--- src/rtl/versat_databus_arbiter_pkg.sv ---
// Shared types and helpers for the Versat databus arbiter.
//   state_e      : arbiter FSM state (IDLE=0, BUSY=1)
//   calc_grant_w : width of a requester index, max(1, clog2(n_req))
package versat_databus_arbiter_pkg;

    typedef enum logic [0:0] {
        StIdle = 1'b0,
        StBusy = 1'b1
    } state_e;

    function automatic int unsigned calc_grant_w(int unsigned n_req);
        return (n_req > 1) ? $clog2(n_req) : 1;
    endfunction

endpackage

--- src/rtl/versat_databus_arbiter_rr_pick.sv ---
// Combinational round-robin picker.
// Returns the first set bit of req, searching upward from prio with wrap-around.
//   req   : request vector, one bit per requester
//   prio  : index where the search starts (must be < N_REQ)
//   found : at least one request bit is set
//   idx   : index of the selected requester (0 when nothing is found)
module rr_pick
    import versat_databus_arbiter_pkg::*;
#(
    parameter int unsigned N_REQ   = 2,
    parameter int unsigned GRANT_W = calc_grant_w(N_REQ)
) (
    input  logic [N_REQ-1:0]   req,
    input  logic [GRANT_W-1:0] prio,
    output logic               found,
    output logic [GRANT_W-1:0] idx
);

    int unsigned        cand_int;
    logic [GRANT_W-1:0] cand;

    always_comb begin
        found    = 1'b0;
        idx      = '0;
        cand_int = 0;
        cand     = '0;
        // Walk offsets 0..N_REQ-1 from prio; the first hit wins.
        for (int unsigned i = 0; i < N_REQ; i++) begin
            cand_int = (32'(prio) + i) % N_REQ;
            cand     = GRANT_W'(cand_int);
            if (!found && req[cand]) begin
                found = 1'b1;
                idx   = cand;
            end
        end
    end

endmodule

--- src/rtl/versat_databus_arbiter.sv ---
// Round-robin arbiter sharing one memory-side databus between N_REQ Versat units.
// A granted requester keeps the bus until the memory side returns its final beat.
//   clk, rst                   : clock, asynchronous active-high reset
//   req_valid/addr/wdata/
//   req_wstrb/len              : flattened per-requester requests (requester k at [k*W +: W])
//   req_ready, req_last        : per-requester handshake, only the owner ever sees them high
//   req_rdata                  : read data broadcast to every requester
//   m_valid/addr/wdata/
//   m_wstrb/len                : memory-side request, muxed from the owner while BUSY
//   m_ready, m_rdata, m_last   : memory-side response
//   busy                       : arbiter is in BUSY
//   grant_id                   : index of the current owner
module versat_databus_arbiter
    import versat_databus_arbiter_pkg::*;
#(
    parameter int unsigned N_REQ  = 2,
    parameter int unsigned ADDR_W = 32,
    parameter int unsigned DATA_W = 32,
    parameter int unsigned LEN_W  = 8,
    localparam int unsigned STRB_W  = DATA_W / 8,
    localparam int unsigned GRANT_W = calc_grant_w(N_REQ)
) (
    input  logic                      clk,
    input  logic                      rst,

    input  logic [N_REQ-1:0]          req_valid,
    input  logic [N_REQ*ADDR_W-1:0]   req_addr,
    input  logic [N_REQ*DATA_W-1:0]   req_wdata,
    input  logic [N_REQ*STRB_W-1:0]   req_wstrb,
    input  logic [N_REQ*LEN_W-1:0]    req_len,
    output logic [N_REQ-1:0]          req_ready,
    output logic [N_REQ-1:0]          req_last,
    output logic [DATA_W-1:0]         req_rdata,

    output logic                      m_valid,
    output logic [ADDR_W-1:0]         m_addr,
    output logic [DATA_W-1:0]         m_wdata,
    output logic [STRB_W-1:0]         m_wstrb,
    output logic [LEN_W-1:0]          m_len,
    input  logic                      m_ready,
    input  logic [DATA_W-1:0]         m_rdata,
    input  logic                      m_last,

    output logic                      busy,
    output logic [GRANT_W-1:0]        grant_id
);

    state_e             state_q, state_d;
    logic [GRANT_W-1:0] grant_q, grant_d;
    logic [GRANT_W-1:0] prio_q, prio_d;

    logic               pick_found;
    logic [GRANT_W-1:0] pick_idx;
    logic               txn_end;

    rr_pick #(
        .N_REQ   (N_REQ),
        .GRANT_W (GRANT_W)
    ) u_rr_pick (
        .req   (req_valid),
        .prio  (prio_q),
        .found (pick_found),
        .idx   (pick_idx)
    );

    // Final beat accepted by the memory side.
    assign txn_end = (state_q == StBusy) && m_valid && m_ready && m_last;

    always_ff @(posedge clk or posedge rst) begin
        if (rst) begin
            state_q <= StIdle;
            grant_q <= '0;
            prio_q  <= '0;
        end else begin
            state_q <= state_d;
            grant_q <= grant_d;
            prio_q  <= prio_d;
        end
    end

    always_comb begin
        state_d = state_q;
        grant_d = grant_q;
        prio_d  = prio_q;
        unique case (state_q)
            StIdle: begin
                if (pick_found) begin
                    grant_d = pick_idx;
                    state_d = StBusy;
                end
            end
            StBusy: begin
                // Lock holds until the last beat, even if the owner drops valid.
                if (txn_end) begin
                    state_d = StIdle;
                    prio_d  = (grant_q == GRANT_W'(N_REQ - 1)) ? '0 : grant_q + 1'b1;
                end
            end
            default: state_d = StIdle;
        endcase
    end

    // Unregistered mux from the owner onto the memory side.
    always_comb begin
        m_valid   = 1'b0;
        m_addr    = '0;
        m_wdata   = '0;
        m_wstrb   = '0;
        m_len     = '0;
        req_ready = '0;
        req_last  = '0;
        if (state_q == StBusy) begin
            for (int unsigned k = 0; k < N_REQ; k++) begin
                if (grant_q == GRANT_W'(k)) begin
                    m_valid      = req_valid[k];
                    m_addr       = req_addr[k*ADDR_W +: ADDR_W];
                    m_wdata      = req_wdata[k*DATA_W +: DATA_W];
                    m_wstrb      = req_wstrb[k*STRB_W +: STRB_W];
                    m_len        = req_len[k*LEN_W +: LEN_W];
                    req_ready[k] = m_ready;
                    req_last[k]  = m_last;
                end
            end
        end
    end

    assign req_rdata = m_rdata;
    assign busy      = (state_q == StBusy);
    assign grant_id  = grant_q;

endmodule
--- config.mk ---
export PLATFORM = ihp-sg13g2
export DESIGN_NAME = versat_databus_arbiter
export DESIGN_NICKNAME = d
export VERILOG_FILES = /design/src/rtl/versat_databus_arbiter_pkg.sv /design/src/rtl/versat_databus_arbiter_rr_pick.sv /design/src/rtl/versat_databus_arbiter.sv
export SDC_FILE = /design/constraint.sdc
export NUM_CORES = 1
export LEC_CHECK = 0
export BUFFER_PORTS_ARGS = -buffer_cell sg13g2_buf_2
export CORE_MARGIN = 24
export CORE_UTILIZATION = 30
export CTS_BUF_LIST = sg13g2_buf_2 sg13g2_buf_4 sg13g2_buf_8
export CTS_CLUSTER_SIZE = 5
export DETAILED_ROUTE_END_ITERATION = 7
export PLACE_DENSITY = 0.88
export SLEW_MARGIN = 20
export SYNTH_ARGS = -nofsm -noshare
export SYNTH_HDL_FRONTEND = slang
export SYNTH_SLANG_ARGS = --single-unit
--- constraint.sdc ---
create_clock -name clk -period 1.1 [get_ports clk]
set_input_delay 0.055 -clock clk [delete_from_list [all_inputs] [get_ports clk]]
set_output_delay 0.055 -clock clk [all_outputs]
set_load 0.01 [all_outputs]
## Word-level counts from Yosys, hierarchy flattened

Cells that the tools add are included.

- Add/sub/neg operators: 2
- Magnitude comparators: 2
- Mux-type cells: 28
- Bitwise logic cells: 1
- Reductions and logical operators: 7

Operators with widths:

| operator | number |
|---|---|
| 32-bit 2-to-1 mux | 4 |
| 1-bit 2-to-1 mux | 17 |
| 8-bit 2-to-1 mux | 2 |
| 4-bit 2-to-1 mux | 2 |
| 1-bit logical AND | 4 |
| 1-bit by 2-bit less-than comparator with 1-bit output (second input constant) | 2 |
| 2-bit 2-to-1 mux | 2 |
| 2-bit AND reduction | 2 |
| 1-bit adder (second input constant) | 2 |
| 1-bit case mux with 2 select lines | 1 |
| 1-bit zero test | 1 |
| 1-bit NOT | 1 |

- Bits in registers: 3
- Output and inout bits: 115

## Longest topological paths before layout

Gate-level depths: netlist of the first run.

- Depth after elaboration: 8
- Gate-level depth with buffers: 4
- Depth with buffers taken out: 2

## Modules after synthesis

From an unflattened synthesis of the first run, not the netlist that was laid out.

- Cells, all modules: 224
- Area, all modules: 2790.5 um2

By module, submodules not included:

| module | times used | cells each | area an instance (um2) | sequential area each (um2) |
|---|---|---|---|---|
| versat_databus_arbiter | 1 | 221 | 2763.3 | 147.0 |
| rr_pick | 1 | 3 | 27.2 | 0.0 |

## Least setup slack after synthesis of the first run

OpenSTA, ideal clock, no wires.

- Path kind: reg2reg
- Start: reg grant_q, in the netlist grant_id
- End: reg prio_q
- Setup time: 0.138 ns
- Arrival time: 0.599 ns
- Setup slack: 0.364 ns
- Cell stages (with the launch flop): 5
- Path buffers: 2
- Period minus slack after synthesis: 0.736 ns
- Cell sequence: dfrbpq_1 buf_16 buf_16 and2_1 a221oi_1

- Word-level cells in the longest chain between the ends: 6
- Elaborated cells on any way between the ends: 8
- Those cells by class: 1 x add/sub; 3 x mux; 4 x reduce/logical

RTL lines:

| what | line | RTL |
|---|---|---|
| start, declared | versat_databus_arbiter.sv:49 | `logic [GRANT_W-1:0] grant_q, grant_d;` |
| start signal, assigned | versat_databus_arbiter.sv:76 | `grant_q <= grant_d;` |
| 1-bit 2-to-1 mux | versat_databus_arbiter.sv:114 | `if (grant_q == GRANT_W'(k)) begin` |
| 1-bit 2-to-1 mux | versat_databus_arbiter.sv:112 | `if (state_q == StBusy) begin` |
| 1-bit logical AND (3 in series) | versat_databus_arbiter.sv:67 | `assign txn_end = (state_q == StBusy) && m_valid && m_ready && m_last;` |
| 2-bit AND reduction (no source line) | n/a |  |
| end signal, assigned | versat_databus_arbiter.sv:77 | `prio_q <= prio_d;` |
| end, declared | versat_databus_arbiter.sv:50 | `logic [GRANT_W-1:0] prio_q, prio_d;` |

Parallel ways exist; a longest one is shown, timed or not.
A chain may end at the register's enable or synchronous reset.

## Worst setup path after layout of the first run

- Start: reg grant_q, in the netlist grant_id
- End: out m_len[3]

- Word-level cells in the longest chain between the ends: 2

RTL lines:

| what | line | RTL |
|---|---|---|
| 8-bit 2-to-1 mux | versat_databus_arbiter.sv:114 |  |
| 8-bit 2-to-1 mux | versat_databus_arbiter.sv:112 |  |
| end, declared | versat_databus_arbiter.sv:39 | `output logic [LEN_W-1:0] m_len,` |

No other way between the ends.

==> flow_summary.json, run 1 <==
{
  "numCtsBuffers": 3,
  "ff2ff_path_depth": 4,
  "rsz0062_at_grt": "no",
  "r2r-start": "grant_id",
  "pre_cts_slack_ns": 0.128,
  "worstHoldPathCells": 3,
  "ctsHoldBuffers": 0,
  "avgSynthCellArea_sq_um": 13.8,
  "grt_pass1_vias": 2419,
  "worst_path_largest_cell_delay_ns": 0.22,
  "worst-path-buf-inv": 2,
  "finalSetupTns_ns": 0,
  "wire_per_inst_um": 32.3,
  "run_status": "finished clean",
  "antenna_found_initial": 0,
  "rr_endpoint": "prio_q",
  "fin_cells": 454,
  "critical_path_class": "flop to output pin",
  "yosysTopAreaCellShare": 0.436,
  "drt-total-wl_um": 14600,
  "core_sq_um": 10000,
  "setup_slack_ns": 0.0638,
  "netlist_area_sq_um": 3120,
  "powerDensity_nw_per_um2": 750,
  "cts.htree.levels": 1,
  "grt_max_degree": 9,
  "multiInputGateArea_sq_um": 2250,
  "dieArea_sq_um": 22500,
  "syn_to_final_growth_pct": 59.7,
  "dr.pass1.iters": 4,
  "ys_types": 18,
  "drv_cap": 0,
  "nets": 645,
  "finalSetupViolCount": 0,
  "vias": 2223,
  "gp_congestion": 0.652,
  "dpl.hpwl_um": 13500,
  "fin_worst_skew_ns": 0.00491,
  "leakage_nw": 355,
  "finalHoldViolCount": 0,
  "cp_top_family": "buffers and inverters",
  "cp_cell_sequence": "buf_1, mux2_1, and2_1, buf_2",
  "crit_path_end_kind": "output pin",
  "antenna_cells": 0,
  "dpl.cell_count": 448,
  "synthCells": 227,
  "drv_slew": 0,
  "die_height_um": 150,
  "fmax_ghz": 0.965,
  "taps": 0,
  "min_path_type": "primary input to flop",
  "synth_area_leaders": "mux2_1 (44%), and2_1 (23%), buf_16 (13%), buf_1 (9.3%), dfrbpq_1 (4.7%)",
  "fanout_violations": 0,
  "regArea_sq_um": 149,
  "synth_nets": 417,
  "ios": 305,
  "fp-row-count": 26,
  "drive_above_1_share": 0.568,
  "seq_area_frac_synth": 0.0470,
  "ff2ff_setup_slack_ns": 0.31,
  "whs_endpoint": "busy",
  "root_buffer": "buf_4",
  "hp-start": "req_valid[0]",
  "synth_seq_cells": 3,
  "drc": 0,
  "track_usage": 0.0821,
  "clk_pin_slew_worst_paths_ns": 0.03,
  "vias_per_cell": 4.90,
  "portBuffers": 240,
  "cp_slowest_cell": "buf_1",
  "arrival_ns": 0.98,
  "ir_drop_uv": 5380,
  "relSlewSlack": 0.908,
  "overflow": 0,
  "whs_ns": 0.106,
  "insertion_delay_ns": 0.16,
  "fill_cells": 620,
  "cts_sinks": 3,
  "startpoint_type": "flop",
  "antenna_left": 0,
  "fin_util": 0.499,
  "clockBufferDepth": 2,
  "crit_fanout": 8,
  "synth_area_leader_cell": "mux2_1",
  "grt_pass1_wl_um": 19700,
  "drt_iter0_drc": 107,
  "timing.final.crit_share": 0.942,
  "initial_utilization": 0.312,
  "yosys_warnings": 1,
  "cts_tree": "built",
  "cp.required_ns": 1.04,
  "fp.dieW_um": 150,
  "worstMarginPinSlew_ns": 0.231,
  "period_needed_ns": 1.04
}
-- worst min-delay path, cell delays in order --
cell and delay, ns:
buf_2 0.07, nor3_1 0.04, a21oi_1 0.04
-- synthesized netlist by cell type --
cell type,count
a22oi_1,1
nor2b_1,2
mux2_2,2
nand2b_1,1
buf_2,1
buf_16,9
buf_1,40
nor3_1,1
a21oi_1,1
mux2_1,75
nand4_1,1
nor2_1,4
dfrbpq_1,3
and2_1,78
nand2_1,3
inv_1,3
a221oi_1,1
and3_1,1
-- how the worst max path moves through the flow --
stage | startpoint | to | slack (ns) | cells past startpoint
floorplan | grant_id | prio_q | 0.36 | 4
global placement | grant_id | m_addr[20] | 0.15 | 5
detailed placement | grant_id | m_addr[15] | 0.13 | 5
CTS | grant_id | m_addr[23] | 0.002 | 6
global route | grant_id | m_len[7] | 0.004 | 5
finish | grant_id | m_len[3] | 0.06 | 4
-- final cells by class --
type,count,area share
clock buffer,3,0.00873
inverter,3,0.00327
clock inverter,1,0.00109
sequential,3,0.0298
multi-input combinational,171,0.452
timing repair buffer,273,0.505
-- report_power, final --
part           switching, W  internal [W]  total (W)
Clock             0.0000459      0.000102   0.000148
Combinational       0.00134       0.00203    0.00337
Sequential        0.0000263      0.000192   0.000218
-- stage by stage --
step	total power (W)	cell area, sq um
after detailed placement	0.00352	4890
final	0.00374	4990
after global routing	0.00400	4990
after global placement	0.00345	4890
after CTS	0.00370	4950
after floorplan	0.00284	3120
-- timing repair --
action,CTS,global route
resized for setup,2,5
setup buffers,0,2
endpoints found under the setup margin,31,26
-- registers in the layout, indices dropped and copies added (netlist names) --
name,count
busy,1
prio_q,1
grant_id,1
-- kinds of logic (layout without fill, tap and decap cells) --
kind of cell           Yosys count  count (layout)  share of synthesized area
muxes                           77              77                      0.448
DFF                              3               3                     0.0470
AOI/OAI and AO/OA                3               3                     0.0110
buffers and inverters           53             280                      0.232
and+or+nand+nor                 91              91                      0.262
-- placed cells by master (no fill, tap or decap) --
cell	count
and2_1	78
nor3_1	1
buf_1	21
dfrbpq_2	1
buf_8	5
buf_4	5
buf_2	245
nand4_1	1
nor2_1	4
inv_1	4
dfrbpq_1	2
mux2_2	2
a22oi_1	1
mux2_1	75
and3_1	1
nand2_1	3
a21oi_1	1
nand2b_1	1
a221oi_1	1
nor2b_1	2
-- layer usage --
layer,track usage,vias to the layer above,wire (um),share of wire
Metal1,-,1177,-,-
Metal5,0,-,0,0
Metal3,0.122,40,6000,0.41
Metal2,0.217,1006,8480,0.58
Metal4,0.000827,0,165,0.011
Power figures use the tool's default switching activity.
==> run 2: changes to the inputs <==
--- a/config.mk
+++ b/config.mk
@@ -6,12 +6,13 @@
 export NUM_CORES = 1
 export LEC_CHECK = 0
 export BUFFER_PORTS_ARGS = -buffer_cell sg13g2_buf_2
-export CORE_MARGIN = 24
+export CORE_MARGIN = 20
 export CORE_UTILIZATION = 30
 export CTS_BUF_LIST = sg13g2_buf_2 sg13g2_buf_4 sg13g2_buf_8
 export CTS_CLUSTER_SIZE = 5
 export DETAILED_ROUTE_END_ITERATION = 7
 export PLACE_DENSITY = 0.88
+export SETUP_SLACK_MARGIN = 0.4
 export SLEW_MARGIN = 20
 export SYNTH_ARGS = -nofsm -noshare
 export SYNTH_HDL_FRONTEND = slang
==> run 2 against run 1 <==
  * Cell count is 2.6% higher
  * Power grew 15%
  * Global-route usage rose by 1.1 points
  * Maximum frequency increased by 5.6%
  * Count of clock-buffer cells in the layout unchanged
  * Via count is 4.6% higher
  * Sequential share of layout area down 0.18 points
  * Sequential power is 3% higher
  * Register-to-register slack got worse by 0.07 ns
  * Core utilization is 3.8 points higher
  * Combinational power up 17%
==> flow_summary.json, run 2 (same netlist as run 1, synthesis figures left out) <==
{
  "critical_path_class": "flop to output pin",
  "internal_power_w": 0.00281,
  "regArea_sq_um": 151,
  "worst_path_largest_cell_delay_ns": 0.23,
  "design_area_sq_um": 5370,
  "layout_common_cells": "buf_2 (251), and2_1 (78), mux2_1 (75), buf_8 (17), buf_1 (14)",
  "fp-row-count": 26,
  "crit_path_end_kind": "output pin",
  "drt-metal2-wl_um": 8780,
  "fin_worst_skew_ns": 0.00130,
  "track_usage": 0.0927,
  "drc": 0,
  "core_sq_um": 10000,
  "vias": 2326,
  "clk_pin_slew_worst_paths_ns": 0.03,
  "swShare": 0.348,
  "drt-total-wl_um": 14500,
  "crit_fanout": 7,
  "timing.final.crit_share": 0.892,
  "worstMarginPinSlew_ns": 0.142,
  "cp_cell_sequence": "buf_4, buf_8, mux2_1, and2_1, buf_2",
  "die_height_um": 142,
  "grt_pass1_vias": 2396,
  "rsz0062_at_grt": "yes",
  "powerDensity_nw_per_um2": 801,
  "dr.pass1.iters": 4,
  "fill_cells": 580,
  "fp.dieW_um": 142,
  "antenna_found_initial": 0,
  "cp_slowest_cell": "dfrbpq_2",
  "cts.htree.levels": 1,
  "portBuffers": 240,
  "gp_congestion": 0.634,
  "route.metal3.wl_um": 5410,
  "fanout_violations": 0,
  "wl_metal4_um": 296,
  "leakage_nw": 343,
  "p_switching_w": 0.00150,
  "taps": 0,
  "cts_sinks": 3,
  "drt_iter0_drc": 132,
  "insertion_delay_ns": 0.16,
  "startpoint_type": "flop",
  "initial_utilization": 0.312,
  "period_needed_ns": 0.981,
  "fin_util": 0.537,
  "antenna_left": 0,
  "dpl.hpwl_um": 12800,
  "grt_max_degree": 9,
  "syn_to_final_growth_pct": 72.0,
  "antenna_cells": 0,
  "fmax_ghz": 1.02,
  "arrival_ns": 0.93,
  "pre_cts_slack_ns": 0.137,
  "grt_pass1_wl_um": 19900,
  "drv_cap": 0,
  "setup_slack_ns": 0.119,
  "clockBufferDepth": 2,
  "clkPwrFrac": 0.033,
  "ios": 305,
  "finalSetupTns_ns": 0,
  "finalHoldViolCount": 0,
  "relSlewSlack": 0.943,
  "cp.required_ns": 1.04,
  "whs_ns": 0.110,
  "final_common_cell": "buf_2",
  "drv_slew": 0,
  "min_path_type": "primary input to output pin",
  "p_seq_frac": 0.052,
  "placed_area_sq_um": 4900,
  "nets": 657,
  "drive_above_1_share": 0.607,
  "numCtsBuffers": 3,
  "overflow": 0,
  "cts_tree": "built",
  "vias_per_cell": 4.99,
  "run_status": "finished clean",
  "wire_per_inst_um": 31.1,
  "multiInputGateArea_sq_um": 2270,
  "p_comb_frac": 0.915,
  "finalSetupViolCount": 0,
  "ir_drop_uv": 6480,
  "root_buffer": "buf_4",
  "dieArea_sq_um": 20200
}
==> run 2: power by group through the flow <==
stage / sequential [W] / clock [W] / combinational, W
3_5_place_dp: 0.000235 / 0 / 0.00327
3_3_place_gp: 0.000233 / 0 / 0.00319
6_report: 0.000225 / 0.000141 / 0.00394
4_1_cts: 0.000223 / 0.000143 / 0.00385
5_1_grt: 0.000229 / 0.000152 / 0.00417
2_1_floorplan: 0.000217 / 0 / 0.00263
==> run 2: path summary, 6_finish.rpt <==
path / startpoint / to / slack (ns) / cells past startpoint
setup / recovery: grant_id / m_wstrb[1] / 0.12 / 5
hold / removal: m_rdata[20] / req_rdata[20] / 0.11 / 0
setup reg to reg: grant_id / busy / 0.24 / 5
hold reg to reg: prio_q / prio_q / 0.34 / 2
max in group asynchronous: rst / prio_q / 0.92 / 2
min in group asynchronous: rst / busy / 0.16 / 2
==> run 2: through the flow <==
step	total power [W]	std cells
floorplan	0.00284	227
global placement	0.00343	449
detailed placement	0.00350	450
CTS	0.00422	463
global route	0.00455	466
finish	0.00431	466
==> run 2: final cells by class <==
| class | instances | area share |
|---|---|---|
| Sequential cell | 3 | 0.0280 |
| Inverter | 3 | 0.00304 |
| Multi-Input combinational cell | 171 | 0.423 |
| Clock buffer | 3 | 0.00810 |
| Clock inverter | 1 | 0.00101 |
| Timing Repair Buffer | 285 | 0.537 |
==> run 2: critical path: cells and delay by family (launching register included) <==
kind | cells | cell delay [ns]
multiplexers | 1 | 0.15
flip-flops | 1 | 0.23
AND/OR/NAND/NOR | 1 | 0.08
buffers and inverters | 3 | 0.31
==> run 2: per-layer routing <==
layer   global-route usage  share of wire  vias to the layer above
Metal2               0.260           0.61                     1073
Metal4             0.00235          0.020                        0
Metal5                   0              0                        -
Metal3               0.126           0.37                       52
Metal1                   -              -                     1201
==> run 2: what timing repair did <==
item                       CTS  global route
pin swaps                    3             1
gates resized for setup     50             5
setup buffers                9             3
hold buffers                 0             0
setup endpoints to repair   84            85
